===== src/rtl/pong_pkg.sv =====
// Shared definitions for the Pong game engine: state encodings, coordinate
// width and geometry helpers used to derive centre and clamp positions.
package pong_pkg;

   localparam int COORD_W = 10;

   typedef enum logic [1:0] {
      ST_SERVE = 2'd0,
      ST_PLAY  = 2'd1,
      ST_POINT = 2'd2,
      ST_OVER  = 2'd3
   } state_t;

   // Top-left position that centres an object of 'size' within 'span'.
   function automatic int centre_pos(input int span, input int size);
      return (span - size) / 2;
   endfunction

   // Largest top-left position that keeps an object of 'size' off the far wall.
   function automatic int hi_limit(input int span, input int wall, input int size);
      return span - wall - size;
   endfunction

endpackage


===== src/rtl/pong_if.sv =====
// Signal bundle between the game engine and its surroundings (player inputs,
// tick generator, display controller, buzzer).
interface pong_if #(
   parameter int SCORE_W = 3
);
   import pong_pkg::*;

   // Protocol: there is no valid/ready handshake. Inputs are levels sampled on
   // every vga_clk edge; tick is a one-cycle strobe and a step happens on an
   // edge with tick=1 and pause=0. Outputs are registered, change only on a
   // step (or reset), and the hit/point outputs are one-cycle pulses.
   logic                tick;
   logic                pause;
   logic                start;
   logic                a_up;
   logic                a_down;
   logic                b_up;
   logic                b_down;
   logic [COORD_W-1:0]  x_ball;
   logic [COORD_W-1:0]  y_ball;
   logic [COORD_W-1:0]  y_paddle_a;
   logic [COORD_W-1:0]  y_paddle_b;
   logic [SCORE_W-1:0]  score_a;
   logic [SCORE_W-1:0]  score_b;
   logic [1:0]          state;
   logic                winner;
   logic                wall_hit;
   logic                paddle_hit;
   logic                point_a;
   logic                point_b;

   modport master (
      output tick, pause, start, a_up, a_down, b_up, b_down,
      input  x_ball, y_ball, y_paddle_a, y_paddle_b, score_a, score_b,
      input  state, winner, wall_hit, paddle_hit, point_a, point_b
   );

   modport slave (
      input  tick, pause, start, a_up, a_down, b_up, b_down,
      output x_ball, y_ball, y_paddle_a, y_paddle_b, score_a, score_b,
      output state, winner, wall_hit, paddle_hit, point_a, point_b
   );

endinterface


===== src/rtl/pong_paddle.sv =====
// One paddle: moves up/down by PADDLE_VEL per enabled step, clamped between
// the top wall and the lowest position that keeps it off the bottom wall.
module pong_paddle
   import pong_pkg::*;
#(
   parameter int PADDLE_H   = 100,
   parameter int PADDLE_VEL = 2,
   parameter int V_RES      = 480,
   parameter int WALL       = 5
) (
   input  logic               clk,
   input  logic               rst,
   input  logic               en,
   input  logic               up,
   input  logic               down,
   output logic [COORD_W-1:0] y
);

   localparam int W1 = COORD_W + 1;
   localparam logic [W1-1:0] Y_MIN = W1'(WALL);
   localparam logic [W1-1:0] Y_MAX = W1'(hi_limit(V_RES, WALL, PADDLE_H));
   localparam logic [W1-1:0] Y_RST = W1'(centre_pos(V_RES, PADDLE_H));
   localparam logic [W1-1:0] VEL   = W1'(PADDLE_VEL);

   logic [COORD_W-1:0] y_q, y_d;
   logic [W1-1:0]      y_ext;

   assign y_ext = {1'b0, y_q};
   assign y     = y_q;

   // Next position: one button moves, both or neither hold; clamp at the walls.
   always_comb begin
      y_d = y_q;
      if (en && up && !down) begin
         if (y_ext <= Y_MIN + VEL) y_d = Y_MIN[COORD_W-1:0];
         else                      y_d = y_q - VEL[COORD_W-1:0];
      end else if (en && down && !up) begin
         if (y_ext + VEL >= Y_MAX) y_d = Y_MAX[COORD_W-1:0];
         else                      y_d = y_q + VEL[COORD_W-1:0];
      end
   end

   // Position register, centred on reset.
   always_ff @(posedge clk or posedge rst) begin
      if (rst) y_q <= Y_RST[COORD_W-1:0];
      else     y_q <= y_d;
   end

endmodule


===== src/rtl/pong_engine.sv =====
// Pong game engine: ball motion, wall/paddle bounces, scoring and the
// SERVE/PLAY/POINT/GAMEOVER sequence, advancing once per unpaused tick.
// Optional build macro PONG_SPEEDUP_EN: each paddle hit raises the x speed
// by one up to MAX_VEL; the speed drops back to BALL_VEL on every serve.
module pong_engine
   import pong_pkg::*;
#(
   parameter int H_RES       = 640,
   parameter int V_RES       = 480,
   parameter int WALL        = 5,
   parameter int BALL_SIZE   = 10,
   parameter int PADDLE_H    = 100,
   parameter int PADDLE_W    = 12,
   parameter int PADDLE_XA   = 20,
   parameter int PADDLE_XB   = 608,
   parameter int BALL_VEL    = 2,
   parameter int PADDLE_VEL  = 2,
   parameter int SCORE_W     = 3,
   parameter int WIN_SCORE   = 7,
   parameter int SERVE_TICKS = 60,
   parameter int MAX_VEL     = 6
) (
   input logic   vga_clk,
   input logic   reset,
   pong_if.slave bus
);

   localparam int W1    = COORD_W + 1;
   localparam int CNT_W = $clog2(SERVE_TICKS + 1);
   localparam int VEL_W = $clog2(((MAX_VEL > BALL_VEL) ? MAX_VEL : BALL_VEL) + 1);

   localparam logic [COORD_W-1:0] X_CTR   = COORD_W'(centre_pos(H_RES, BALL_SIZE));
   localparam logic [COORD_W-1:0] Y_CTR   = COORD_W'(centre_pos(V_RES, BALL_SIZE));
   localparam logic [COORD_W-1:0] Y_TOP   = COORD_W'(WALL);
   localparam logic [COORD_W-1:0] Y_BOT   = COORD_W'(hi_limit(V_RES, WALL, BALL_SIZE));
   localparam logic [COORD_W-1:0] X_PAD_A = COORD_W'(PADDLE_XA + PADDLE_W);
   localparam logic [COORD_W-1:0] X_PAD_B = COORD_W'(PADDLE_XB - BALL_SIZE);
   localparam logic [COORD_W-1:0] VY      = COORD_W'(BALL_VEL);
   localparam logic [CNT_W-1:0]   CNT_LAST = CNT_W'(SERVE_TICKS - 1);
   localparam logic [SCORE_W-1:0] WIN     = SCORE_W'(WIN_SCORE);

   // 11-bit bounds so sums and differences never wrap.
   localparam logic [W1-1:0] L_TOP   = W1'(WALL);
   localparam logic [W1-1:0] L_BOT   = W1'(V_RES - WALL);
   localparam logic [W1-1:0] L_LEFT  = W1'(WALL);
   localparam logic [W1-1:0] L_RIGHT = W1'(H_RES - WALL);
   localparam logic [W1-1:0] L_BS    = W1'(BALL_SIZE);
   localparam logic [W1-1:0] L_PH    = W1'(PADDLE_H);
   localparam logic [W1-1:0] L_VY    = W1'(BALL_VEL);
   localparam logic [W1-1:0] L_PAD_A = W1'(PADDLE_XA + PADDLE_W);
   localparam logic [W1-1:0] L_PAD_B = W1'(PADDLE_XB);

   state_t              state_q, state_d;
   logic [COORD_W-1:0]  x_q, x_d, y_q, y_d;
   logic                dx_q, dx_d;          // 1 = moving right
   logic                dy_q, dy_d;          // 1 = moving down
   logic [CNT_W-1:0]    cnt_q, cnt_d;
   logic [SCORE_W-1:0]  sa_q, sa_d, sb_q, sb_d;
   logic                winner_q, winner_d;
   logic                scorer_q, scorer_d;  // 1 = B won the pending point
   logic                wall_hit_q, wall_hit_d;
   logic                paddle_hit_q, paddle_hit_d;
   logic                point_a_q, point_a_d;
   logic                point_b_q, point_b_d;

   logic                step, pad_en;
   logic [VEL_W-1:0]    vel_x;
   logic [COORD_W-1:0]  vx10;
   logic [COORD_W-1:0]  pad_a_y, pad_b_y;
   logic [W1-1:0]       bx, by, pya, pyb, vx;
   logic                over_a, over_b;

   assign step   = bus.tick & ~bus.pause;
   assign pad_en = step && (state_q != ST_OVER);
   assign bx     = {1'b0, x_q};
   assign by     = {1'b0, y_q};
   assign pya    = {1'b0, pad_a_y};
   assign pyb    = {1'b0, pad_b_y};
   assign vx     = W1'(vel_x);
   assign vx10   = COORD_W'(vel_x);
   assign over_a = (by + L_BS > pya) && (by < pya + L_PH);
   assign over_b = (by + L_BS > pyb) && (by < pyb + L_PH);

   pong_paddle #(
      .PADDLE_H(PADDLE_H), .PADDLE_VEL(PADDLE_VEL), .V_RES(V_RES), .WALL(WALL)
   ) u_paddle_a (
      .clk(vga_clk), .rst(reset), .en(pad_en),
      .up(bus.a_up), .down(bus.a_down), .y(pad_a_y)
   );

   pong_paddle #(
      .PADDLE_H(PADDLE_H), .PADDLE_VEL(PADDLE_VEL), .V_RES(V_RES), .WALL(WALL)
   ) u_paddle_b (
      .clk(vga_clk), .rst(reset), .en(pad_en),
      .up(bus.b_up), .down(bus.b_down), .y(pad_b_y)
   );

   // Game FSM next state: ball physics in PLAY, scoring in POINT, serve delay.
   always_comb begin
      state_d      = state_q;
      x_d          = x_q;
      y_d          = y_q;
      dx_d         = dx_q;
      dy_d         = dy_q;
      cnt_d        = cnt_q;
      sa_d         = sa_q;
      sb_d         = sb_q;
      winner_d     = winner_q;
      scorer_d     = scorer_q;
      wall_hit_d   = 1'b0;
      paddle_hit_d = 1'b0;
      point_a_d    = 1'b0;
      point_b_d    = 1'b0;
      if (step) begin
         case (state_q)
            ST_SERVE: begin
               if (cnt_q == CNT_LAST) begin
                  cnt_d   = '0;
                  state_d = ST_PLAY;
               end else begin
                  cnt_d = cnt_q + CNT_W'(1);
               end
            end
            ST_PLAY: begin
               // Vertical axis.
               if (!dy_q && by <= L_TOP + L_VY) begin
                  y_d        = Y_TOP;
                  dy_d       = 1'b1;
                  wall_hit_d = 1'b1;
               end else if (dy_q && by + L_BS + L_VY >= L_BOT) begin
                  y_d        = Y_BOT;
                  dy_d       = 1'b0;
                  wall_hit_d = 1'b1;
               end else begin
                  y_d = dy_q ? (y_q + VY) : (y_q - VY);
               end
               // Horizontal axis: paddle face, then goal line, else move.
               if (!dx_q) begin
                  if (bx >= L_PAD_A && bx - vx <= L_PAD_A && over_a) begin
                     x_d          = X_PAD_A;
                     dx_d         = 1'b1;
                     paddle_hit_d = 1'b1;
                  end else if (bx <= L_LEFT + vx) begin
                     state_d  = ST_POINT;
                     scorer_d = 1'b1;
                  end else begin
                     x_d = x_q - vx10;
                  end
               end else begin
                  if (bx + L_BS <= L_PAD_B && bx + L_BS + vx >= L_PAD_B && over_b) begin
                     x_d          = X_PAD_B;
                     dx_d         = 1'b0;
                     paddle_hit_d = 1'b1;
                  end else if (bx + L_BS + vx >= L_RIGHT) begin
                     state_d  = ST_POINT;
                     scorer_d = 1'b0;
                  end else begin
                     x_d = x_q + vx10;
                  end
               end
            end
            ST_POINT: begin
               if (scorer_q) begin
                  sb_d      = sb_q + SCORE_W'(1);
                  point_b_d = 1'b1;
               end else begin
                  sa_d      = sa_q + SCORE_W'(1);
                  point_a_d = 1'b1;
               end
               if ((scorer_q ? sb_d : sa_d) == WIN) begin
                  state_d  = ST_OVER;
                  winner_d = scorer_q;
               end else begin
                  // Serve travels toward the player who just lost the point.
                  state_d = ST_SERVE;
                  x_d     = X_CTR;
                  y_d     = Y_CTR;
                  dx_d    = ~scorer_q;
               end
            end
            ST_OVER: begin
               if (bus.start) begin
                  sa_d    = '0;
                  sb_d    = '0;
                  state_d = ST_SERVE;
                  x_d     = X_CTR;
                  y_d     = Y_CTR;
               end
            end
         endcase
      end
   end

   // Game state registers; everything returns to the serve position on reset.
   always_ff @(posedge vga_clk or posedge reset) begin
      if (reset) begin
         state_q      <= ST_SERVE;
         x_q          <= X_CTR;
         y_q          <= Y_CTR;
         dx_q         <= 1'b1;
         dy_q         <= 1'b1;
         cnt_q        <= '0;
         sa_q         <= '0;
         sb_q         <= '0;
         winner_q     <= 1'b0;
         scorer_q     <= 1'b0;
         wall_hit_q   <= 1'b0;
         paddle_hit_q <= 1'b0;
         point_a_q    <= 1'b0;
         point_b_q    <= 1'b0;
      end else begin
         state_q      <= state_d;
         x_q          <= x_d;
         y_q          <= y_d;
         dx_q         <= dx_d;
         dy_q         <= dy_d;
         cnt_q        <= cnt_d;
         sa_q         <= sa_d;
         sb_q         <= sb_d;
         winner_q     <= winner_d;
         scorer_q     <= scorer_d;
         wall_hit_q   <= wall_hit_d;
         paddle_hit_q <= paddle_hit_d;
         point_a_q    <= point_a_d;
         point_b_q    <= point_b_d;
      end
   end

`ifdef PONG_SPEEDUP_EN
   logic             enter_serve;
   logic [VEL_W-1:0] vel_q, vel_d;

   assign enter_serve = (state_d == ST_SERVE) && (state_q != ST_SERVE);
   assign vel_x       = vel_q;

   // X speed: back to base on a new serve, otherwise bump on each paddle hit.
   always_comb begin
      vel_d = vel_q;
      if (enter_serve)
         vel_d = VEL_W'(BALL_VEL);
      else if (paddle_hit_d && vel_q < VEL_W'(MAX_VEL))
         vel_d = vel_q + VEL_W'(1);
   end

   // X speed register.
   always_ff @(posedge vga_clk or posedge reset) begin
      if (reset) vel_q <= VEL_W'(BALL_VEL);
      else       vel_q <= vel_d;
   end
`else
   assign vel_x = VEL_W'(BALL_VEL);
`endif

   assign bus.x_ball     = x_q;
   assign bus.y_ball     = y_q;
   assign bus.y_paddle_a = pad_a_y;
   assign bus.y_paddle_b = pad_b_y;
   assign bus.score_a    = sa_q;
   assign bus.score_b    = sb_q;
   assign bus.state      = state_q;
   assign bus.winner     = winner_q;
   assign bus.wall_hit   = wall_hit_q;
   assign bus.paddle_hit = paddle_hit_q;
   assign bus.point_a    = point_a_q;
   assign bus.point_b    = point_b_q;

endmodule


===== src/flat_wrapper.sv =====
// flat-port wrapper written by rule: the top's interface ports become plain ports
module pong_engine_flat import pong_pkg::*;
#(
   parameter int H_RES       = 640,
   parameter int V_RES       = 480,
   parameter int WALL        = 5,
   parameter int BALL_SIZE   = 10,
   parameter int PADDLE_H    = 100,
   parameter int PADDLE_W    = 12,
   parameter int PADDLE_XA   = 20,
   parameter int PADDLE_XB   = 608,
   parameter int BALL_VEL    = 2,
   parameter int PADDLE_VEL  = 2,
   parameter int SCORE_W     = 3,
   parameter int WIN_SCORE   = 7,
   parameter int SERVE_TICKS = 60,
   parameter int MAX_VEL     = 6
)
  (vga_clk, reset, bus_tick, bus_pause, bus_start, bus_a_up, bus_a_down, bus_b_up, bus_b_down, bus_x_ball, bus_y_ball, bus_y_paddle_a, bus_y_paddle_b, bus_score_a, bus_score_b, bus_state, bus_winner, bus_wall_hit, bus_paddle_hit, bus_point_a, bus_point_b);
  pong_if #(.SCORE_W(SCORE_W)) bus_i ();
  input logic vga_clk;
  input logic reset;
  input wire logic [$bits(bus_i.tick)-1:0] bus_tick;
  input wire logic [$bits(bus_i.pause)-1:0] bus_pause;
  input wire logic [$bits(bus_i.start)-1:0] bus_start;
  input wire logic [$bits(bus_i.a_up)-1:0] bus_a_up;
  input wire logic [$bits(bus_i.a_down)-1:0] bus_a_down;
  input wire logic [$bits(bus_i.b_up)-1:0] bus_b_up;
  input wire logic [$bits(bus_i.b_down)-1:0] bus_b_down;
  output wire logic [$bits(bus_i.x_ball)-1:0] bus_x_ball;
  output wire logic [$bits(bus_i.y_ball)-1:0] bus_y_ball;
  output wire logic [$bits(bus_i.y_paddle_a)-1:0] bus_y_paddle_a;
  output wire logic [$bits(bus_i.y_paddle_b)-1:0] bus_y_paddle_b;
  output wire logic [$bits(bus_i.score_a)-1:0] bus_score_a;
  output wire logic [$bits(bus_i.score_b)-1:0] bus_score_b;
  output wire logic [$bits(bus_i.state)-1:0] bus_state;
  output wire logic [$bits(bus_i.winner)-1:0] bus_winner;
  output wire logic [$bits(bus_i.wall_hit)-1:0] bus_wall_hit;
  output wire logic [$bits(bus_i.paddle_hit)-1:0] bus_paddle_hit;
  output wire logic [$bits(bus_i.point_a)-1:0] bus_point_a;
  output wire logic [$bits(bus_i.point_b)-1:0] bus_point_b;
  assign bus_i.tick = bus_tick;
  assign bus_i.pause = bus_pause;
  assign bus_i.start = bus_start;
  assign bus_i.a_up = bus_a_up;
  assign bus_i.a_down = bus_a_down;
  assign bus_i.b_up = bus_b_up;
  assign bus_i.b_down = bus_b_down;
  assign bus_x_ball = bus_i.x_ball;
  assign bus_y_ball = bus_i.y_ball;
  assign bus_y_paddle_a = bus_i.y_paddle_a;
  assign bus_y_paddle_b = bus_i.y_paddle_b;
  assign bus_score_a = bus_i.score_a;
  assign bus_score_b = bus_i.score_b;
  assign bus_state = bus_i.state;
  assign bus_winner = bus_i.winner;
  assign bus_wall_hit = bus_i.wall_hit;
  assign bus_paddle_hit = bus_i.paddle_hit;
  assign bus_point_a = bus_i.point_a;
  assign bus_point_b = bus_i.point_b;
  pong_engine #(.H_RES(H_RES), .V_RES(V_RES), .WALL(WALL), .BALL_SIZE(BALL_SIZE), .PADDLE_H(PADDLE_H), .PADDLE_W(PADDLE_W), .PADDLE_XA(PADDLE_XA), .PADDLE_XB(PADDLE_XB), .BALL_VEL(BALL_VEL), .PADDLE_VEL(PADDLE_VEL), .SCORE_W(SCORE_W), .WIN_SCORE(WIN_SCORE), .SERVE_TICKS(SERVE_TICKS), .MAX_VEL(MAX_VEL)) u_core (.vga_clk(vga_clk), .reset(reset), .bus(bus_i));
endmodule

===== config.mk =====
export PLATFORM = asap7
export DESIGN_NAME = pong_engine_flat
export DESIGN_NICKNAME = d
export VERILOG_FILES = /design/src/rtl/pong_pkg.sv /design/src/rtl/pong_if.sv /design/src/rtl/pong_paddle.sv /design/src/rtl/pong_engine.sv /design/src/flat_wrapper.sv
export SDC_FILE = /design/constraint.sdc
export NUM_CORES = 1
export LEC_CHECK = 0
export ABC_AREA = 1
export ABC_CLOCK_PERIOD_IN_PS = 1121
export BUFFER_PORTS_ARGS = -buffer_cell BUFx2_ASAP7_75t_R
export CORE_ASPECT_RATIO = 0.6
export CORE_MARGIN = 1
export CORE_UTILIZATION = 55
export CORNER = WC
export CTS_BUF_LIST = BUFx4_ASAP7_75t_R BUFx8_ASAP7_75t_R BUFx16f_ASAP7_75t_R
export CTS_CLUSTER_SIZE = 24
export DETAILED_ROUTE_END_ITERATION = 6
export PLACE_DENSITY = 0.77
export SLEW_MARGIN = 40
export SYNTH_ARGS = -nofsm -noshare
export SYNTH_HDL_FRONTEND = slang
export SYNTH_HIERARCHICAL = 1
export SYNTH_MINIMUM_KEEP_SIZE = 0
export SYNTH_SLANG_ARGS = --single-unit
export TNS_END_PERCENT = 10

===== constraint.sdc =====
# times in ps, capacitances in fF
create_clock -name vga_clk -period 1121 [get_ports vga_clk]
set_clock_uncertainty 20 [all_clocks]
set_input_delay 56.05 -clock vga_clk [delete_from_list [all_inputs] [get_ports vga_clk]]
set_output_delay 56.05 -clock vga_clk [all_outputs]
set_load 3 [all_outputs]

==> run_results.csv, run 1 <==
group,metric,value,unit
synthesis,seq_area_frac_synth,0.215,
status,status,"complete, no violations",
job,cap_violations,0,
synthesis,ys_types,48,
die,pin_count,62,
global_routing,grt.total_usage,0.110,
hold_path,hp-class,"in2reg",
worst_setup_path,critPathRequiredTime,1168,ps
power_and_ir_drop,p_int,0.289,mW
placed_design,dp_hpwl,1830,um
power_and_ir_drop,leakage,1250,nW
synthesis,yosysWarningCount,35,
placed_design,dp_cells,1082,
worst_setup_path,rrSetupSlack,320,ps
clocking,numCtsBuffers,9,
layout,finalNonFillerCells,1114,
die,fp-row-count,40,
timing,fmax,1250,MHz
timing,finalMaxSlewViolations,0,
die,die_x,20.2,um
global_routing,grt_overflow,0,
power_and_ir_drop,p_per_area,5330,nW/um2
synthesis,async_reset_ff_frac,1.00,
synthesis,yosys-top-cells-area,"DFFASRHQNx1 (22%), NOR2x1 (8.3%), AOI21x1 (8.1%), NAND2x1 (7.8%), OAI21x1 (7.1%)",
worst_setup_path,crit_family,"compound AO/OA/AOI/OAI gates",
synthesis,synth_common_cells,"INVx1 (128), NOR2x1 (104), NAND2x1 (97)",
timing,worst_pin_slew,180,ps
worst_setup_path,slowest_stage,"DFFASRHQNx1",
die,initial_core_util,0.557,
clocking,cts_sinks,62,
hold_path,hold_path.startpoint,"bus_a_up",
die,die_h,12.9,um
layout,final_nets,1040,
global_routing,grt_pass1_vias,7118,
synthesis,synth.avg_cell_area,0.118,um2
layout,drive_above_1_share,0.279,
power_and_ir_drop,ir_drop,0.00145,V
power_and_ir_drop,p_sw,0.335,mW
synthesis,netlist_area,109,um2
clocking,clkTransAtPathRegs,34,ps
global_routing,grt_pass1_wl,3670,um
timing,relSlewSlack,0.439,
synthesis,yosysTopAreaCell,"DFFASRHQNx1",
clocking,h-tree-depth,3,
layout,multiInputGateArea,73.8,um2
worst_setup_path,worst-path-buf-inv,2,
layout,utilization,0.599,
worst_setup_path,path_class,"reg2reg",
worst_setup_path,r2r-end,"u_core/bus.x_ball[0]",
power_and_ir_drop,comb_power_share,0.761,
worst_setup_path,critPathLaunchType,"flip-flop",
synthesis,synthesis.instances,924,
detailed_routing,avgRoutedWirePerCell,2.04,um
timing,fin_setup_tns,0,ps
placed_design,place.gp.congestion,0.608,
layout,n_fill_cell,1122,
detailed_routing,drc,0,
power_and_ir_drop,clkPwrFrac,0.057,
synthesis,synth_top_area_frac,0.215,
detailed_routing,antenna_left,0,
worst_setup_path,crit_chain,"OAI21x1 -> BUFx3 -> BUFx3 -> NAND2x2 -> NOR2x2 -> FAx1 -> AOI21x1 -> OAI21x1 -> NOR2x2 -> NAND2x2 -> OAI21x1 -> NOR2x1 -> AND2x2 -> NAND2x1 -> AOI21x1 -> OAI21x1",
die,dieArea,261,um2
worst_setup_path,worstPathArrival,848,ps
power_and_ir_drop,power_frac_seq,0.182,
synthesis,ys_ff_latch,62,
worst_setup_path,crit_fanout,11,
die,core-area,196,um2
detailed_routing,dr_total_vias,8086,
timing,hold_violations,0,
timing,fin_crit_sh,0.715,
synthesis,synthFlopType,"DFFASRHQNx1",
global_routing,grt_max_degree,29,
hold_path,hold_depth,4,
layout,areaGrowthSynthToFinish,7.55,%
timing,setup_violations,0,
synthesis,yosysMostFrequentCell,"INVx1",
power_and_ir_drop,netSwitchingFraction,0.536,
clocking,clockRootBuffer,"BUFx4",
worst_setup_path,timing.rr.start,"u_core/bus.y_ball[3]",
timing,finalCriticalPeriod,801,ps
clocking,tritoncts,"done",
clocking,cts_buffer_depth,2,
worst_setup_path,crit_top_cell,"OAI21x1",
layout,antennaDiodeCount,0,
timing,rsz0062_at_grt,"false",
detailed_routing,wirelength,2270,um
power_and_ir_drop,power.total,0.625,mW
placed_design,io_buffer_count,61,
worst_setup_path,crit_path_end_kind,"flip-flop",
clocking,postCtsSetupRepairBufs,0,
detailed_routing,drt_iter0_drc,102,
worst_setup_path,r2r.worst_path.cells,16,
hold_path,min_to,"u_core/u_paddle_a/y[8]",
worst_setup_path,cp_slowest_stage_delay,159,ps
clocking,clk_latency,97,ps
layout,regArea,23.5,um2
detailed_routing,drt_pass1_iterations,3,
detailed_routing,viasPerCell,7.26,
## routing by layer
layer / up-vias / routed length, um / global-route usage
M1: 3083 / - / -
M2: 4367 / 1000 / 0.305
M3: 586 / 938 / 0.182
M4: 50 / 285 / 0.0348
M5: 0 / 42 / 0.0218
M6: 0 / 0 / 0
M7: - / 0 / 0
## power by group through the flow
stage | Clock, mW | Combinational, mW | Sequential [mW]
finish | 0.0354 | 0.476 | 0.114
floorplan | 0 | 0.453 | 0.0893
global placement | 0 | 0.457 | 0.121
CTS | 0.0360 | 0.468 | 0.117
global route | 0.0381 | 0.500 | 0.116
detailed placement | 0 | 0.466 | 0.119
## metrics by stage
step / cell area (um2) / hold WS (ps) / setup WS [ps]
final: 117 / 15.2 / 320
after detailed placement: 115 / 62.8 / 328
after CTS: 116 / 6.72 / 326
after global routing: 117 / 8.45 / 276
after floorplan: 112 / 45.9 / 421
after global placement: 114 / 61.6 / 333
## layout by cell type, fill, tap and decap left out, drive strengths merged, types with 3 or more instances in the layout
cell type,count
INV,159
NOR2,114
NAND2,113
BUF,94
AOI21,76
OAI21,66
DFFASRHQN,62
TIEHI,62
XOR2,49
AO21,45
AND2,44
AND3,29
OA21,20
NAND3,18
NOR3,16
AOI22,14
OR3,8
XNOR2,8
AOI211,7
AO32,6
OA211,4
OR4,3
MAJ,3
OR2,3
## cell type report
type,instances,area share
tie,62,0.0231
sequential,62,0.200
clock inverter,6,0.00385
multi-input combinational,657,0.628
timing repair buffer,84,0.0543
tap,80,0.0199
inverter,153,0.0616
clock buffer,10,0.00869
## registers in the layout, indices dropped and copies added (netlist names)
signal,cells
u_core/bus.paddle_hit,1
u_core/bus.point_a,1
u_core/bus.point_b,1
u_core/bus.score_a,3
u_core/bus.score_b,3
u_core/bus.state,2
u_core/bus.wall_hit,1
u_core/bus.winner,1
u_core/bus.x_ball,10
u_core/bus.y_ball,10
u_core/cnt_q,6
u_core/dx_q,1
u_core/dy_q,1
u_core/scorer_q,1
u_core/u_paddle_a/y,10
u_core/u_paddle_b/y,10
## worst reg2reg max path: stages (launching register included)
cell         delay (ps)
DFFASRHQNx1         159
OAI21x1              72
BUFx3                55
BUFx3                39
NAND2x2              33
NOR2x2               38
FAx1                 91
AOI21x1              37
OAI21x1              34
NOR2x2               24
NAND2x2              19
OAI21x1              21
NOR2x1               30
AND2x2               38
NAND2x1              19
AOI21x1              23
OAI21x1              22
## cells by family (layout without fill, tap and decap cells)
logic type	after synthesis	in the layout	share of synthesized area
AO/OA/AOI/OAI	245	245	0.257
XOR/XNOR	57	57	0.0841
adder cells (fa/ha/maj)	5	5	0.00735
buffers and inverters	202	253	0.108
flip-flops	62	62	0.215
other	3	62	0.00120
AND/OR/NAND/NOR	350	350	0.327
## worst max-delay path by stage
stage                         start                   end  slack (ps)  cells past startpoint
6_report       u_core/bus.y_ball[3]  u_core/bus.x_ball[0]         320                     16
2_1_floorplan  u_core/bus.y_ball[2]  u_core/bus.x_ball[2]         421                     15
5_1_grt        u_core/bus.y_ball[3]  u_core/bus.x_ball[0]         276                     16
3_5_place_dp   u_core/bus.y_ball[3]  u_core/bus.x_ball[1]         328                     14
3_3_place_gp   u_core/bus.y_ball[1]  u_core/bus.x_ball[1]         333                     14
4_1_cts        u_core/bus.y_ball[3]  u_core/bus.x_ball[1]         326                     14
## repair_timing
item,in CTS,in global routing
hold buffers,2,2
endpoints found under the hold margin,22,2
resized for setup,0,0
(Power assumes the default switching activity.)
==> inputs of run 2 (changes only) <==
--- a/config.mk
+++ b/config.mk
@@ -6,7 +6,7 @@
 export NUM_CORES = 1
 export LEC_CHECK = 0
 export ABC_AREA = 1
-export ABC_CLOCK_PERIOD_IN_PS = 1121
+export ABC_CLOCK_PERIOD_IN_PS = 755
 export BUFFER_PORTS_ARGS = -buffer_cell BUFx2_ASAP7_75t_R
 export CORE_ASPECT_RATIO = 0.6
 export CORE_MARGIN = 1
==> constraint.sdc (replaced) <==
# times in ps, capacitances in fF
create_clock -name vga_clk -period 755 [get_ports vga_clk]
set_clock_uncertainty 20 [all_clocks]
set_input_delay 37.75 -clock vga_clk [delete_from_list [all_inputs] [get_ports vga_clk]]
set_output_delay 37.75 -clock vga_clk [all_outputs]
set_load 3 [all_outputs]
==> run_results.csv, run 2 (synthesis results as in run 1) <==
group,metric,value,unit
power_and_ir_drop,power.total,0.938,mW
power_and_ir_drop,ir_drop,0.00235,V
layout,utilization,0.609,
job,cap_violations,0,
worst_setup_path,critPathRequiredTime,804,ps
power_and_ir_drop,comb_power_share,0.782,
placed_design,dp_hpwl,1820,um
global_routing,grt_pass1_vias,7179,
timing,finalMaxSlewViolations,0,
power_and_ir_drop,p_sw,0.498,mW
clocking,clk_latency,96,ps
detailed_routing,drt_iter0_drc,168,
timing,hold_violations,0,
timing,rsz0062_at_grt,"false",
clocking,ctsHoldBuffers,7,
global_routing,grt_overflow,0,
die,die_x,20.2,um
clocking,postCtsSetupRepairBufs,0,
detailed_routing,drt_pass1_iterations,3,
power_and_ir_drop,p_int,0.438,mW
die,die_h,12.9,um
power_and_ir_drop,power_frac_seq,0.154,
placed_design,io_buffer_count,61,
clocking,cts_sinks,62,
power_and_ir_drop,leakage,1280,nW
global_routing,grt_max_degree,18,
layout,layout_commonest_cell,"INVx1",
worst_setup_path,crit_path_end_kind,"flip-flop",
detailed_routing,antenna_left,0,
layout,design_area,119,um2
global_routing,use_m2,0.302,
timing,worst_slack,57.5,ps
worst_setup_path,critPathLaunchType,"flip-flop",
timing,fin_setup_tns,0,ps
clocking,clkTransAtPathRegs,36,ps
worst_setup_path,cp_slowest_stage_delay,116,ps
hold_path,hp-class,"in2reg",
timing,fmax,1430,MHz
detailed_routing,drc,0,
worst_setup_path,crit_fanout,11,
layout,layout_common_cells,"INVx1 (127), NOR2x1 (104), BUFx2 (101), NAND2x1 (97), AOI21x1 (76)",
layout,antennaDiodeCount,0,
die,pin_count,62,
layout,finalNonFillerCells,1138,
global_routing,grt.total_usage,0.108,
detailed_routing,dr_total_vias,8140,
placed_design,placed_area,117,um2
detailed_routing,viasPerCell,7.15,
placed_design,dp_cells,1110,
timing,setup_violations,0,
worst_setup_path,worstPathArrival,747,ps
timing,holdWs,10.2,ps
worst_setup_path,crit_top_cell,"OAI21x1",
worst_setup_path,crit_chain,"NOR2x1 -> NAND2x1 -> NOR2x2 -> XOR2x1 -> INVx2 -> OAI21x1 -> INVx2 -> OAI21x1 -> OAI21x1 -> AOI21x1 -> AOI21x1 -> OAI21x1 -> BUFx3 -> AND2x2 -> AOI21x1",
clocking,h-tree-depth,3,
die,fp-row-count,40,
clocking,cts_buffer_depth,2,
power_and_ir_drop,p_per_area,7850,nW/um2
clocking,clockRootBuffer,"BUFx4",
power_and_ir_drop,netSwitchingFraction,0.531,
worst_setup_path,slowest_stage,"DFFASRHQNx1",
global_routing,gr-usage-m3,0.180,
layout,final_nets,1064,
global_routing,grt_pass1_wl,3630,um
die,core-area,196,um2
die,dieArea,261,um2
clocking,tritoncts,"done",
layout,drive_above_1_share,0.295,
detailed_routing,avgRoutedWirePerCell,1.98,um
timing,worst_pin_slew,170,ps
placed_design,dp_slack,64.0,ps
layout,areaGrowthSynthToFinish,9.40,%
worst_setup_path,path_class,"reg2reg",
placed_design,place.gp.congestion,0.587,
clocking,numCtsBuffers,9,
die,initial_core_util,0.557,
timing,fin_crit_sh,0.924,
timing,relSlewSlack,0.468,
status,status,"complete, no violations",
clocking,cts-resized-gates,0,
timing,finalCriticalPeriod,698,ps
global_routing,grtUsagem4,0.0319,
power_and_ir_drop,clkPwrFrac,0.065,
global_routing,grt.busiest_layer,"M2",
detailed_routing,wirelength,2250,um
[run 2: worst paths after layout]
kind	from	to	slack (ps)	depth (start not counted)
worst max register to register	u_core/bus.x_ball[4]	u_core/bus.x_ball[3]	57	15
worst min register to register	u_core/cnt_q[4]	u_core/cnt_q[4]	61	1
worst min-delay path	bus_a_down	u_core/u_paddle_a/y[8]	10	6
min in group asynchronous	reset	u_core/u_paddle_a/y[3]	11	5
max in group asynchronous	reset	u_core/bus.y_ball[1]	438	8
worst max-delay path	u_core/bus.x_ball[4]	u_core/bus.x_ball[3]	57	15
[run 2: power groups by stage]
stage / combinational (mW) / clock, mW / sequential (mW)
3_5_place_dp: 0.730 / 0 / 0.146
2_1_floorplan: 0.672 / 0 / 0.133
5_1_grt: 0.770 / 0.0641 / 0.146
6_report: 0.733 / 0.0609 / 0.144
4_1_cts: 0.732 / 0.0616 / 0.144
3_3_place_gp: 0.724 / 0 / 0.145
[run 2: worst max-delay path, delay by kind of cell (launching register included)]
family,cells,cell delay [ps]
AOI/OAI and AO/OA,7,179
xor gates and xnor gates,1,48
buffers and inverters,3,103
DFF,1,116
and+or+nand+nor,4,199
[run 2: final cells by class]
class / count / area (um2)
Fill cell: 1082 / 76.5
Multi-Input combinational cell: 657 / 73.8
Sequential cell: 62 / 23.5
Timing Repair Buffer: 108 / 8.09
Inverter: 153 / 7.23
Tie cell: 62 / 2.71
Tap cell: 80 / 2.33
Clock buffer: 11 / 1.27
Clock inverter: 5 / 0.510
[run 2: routing by layer]
metal | wire length (um) | vias up
M7 | 0 | -
M1 | - | 3131
M3 | 929 | 522
M6 | 0 | 0
M4 | 279 | 55
M2 | 1000 | 4432
M5 | 39 | 0
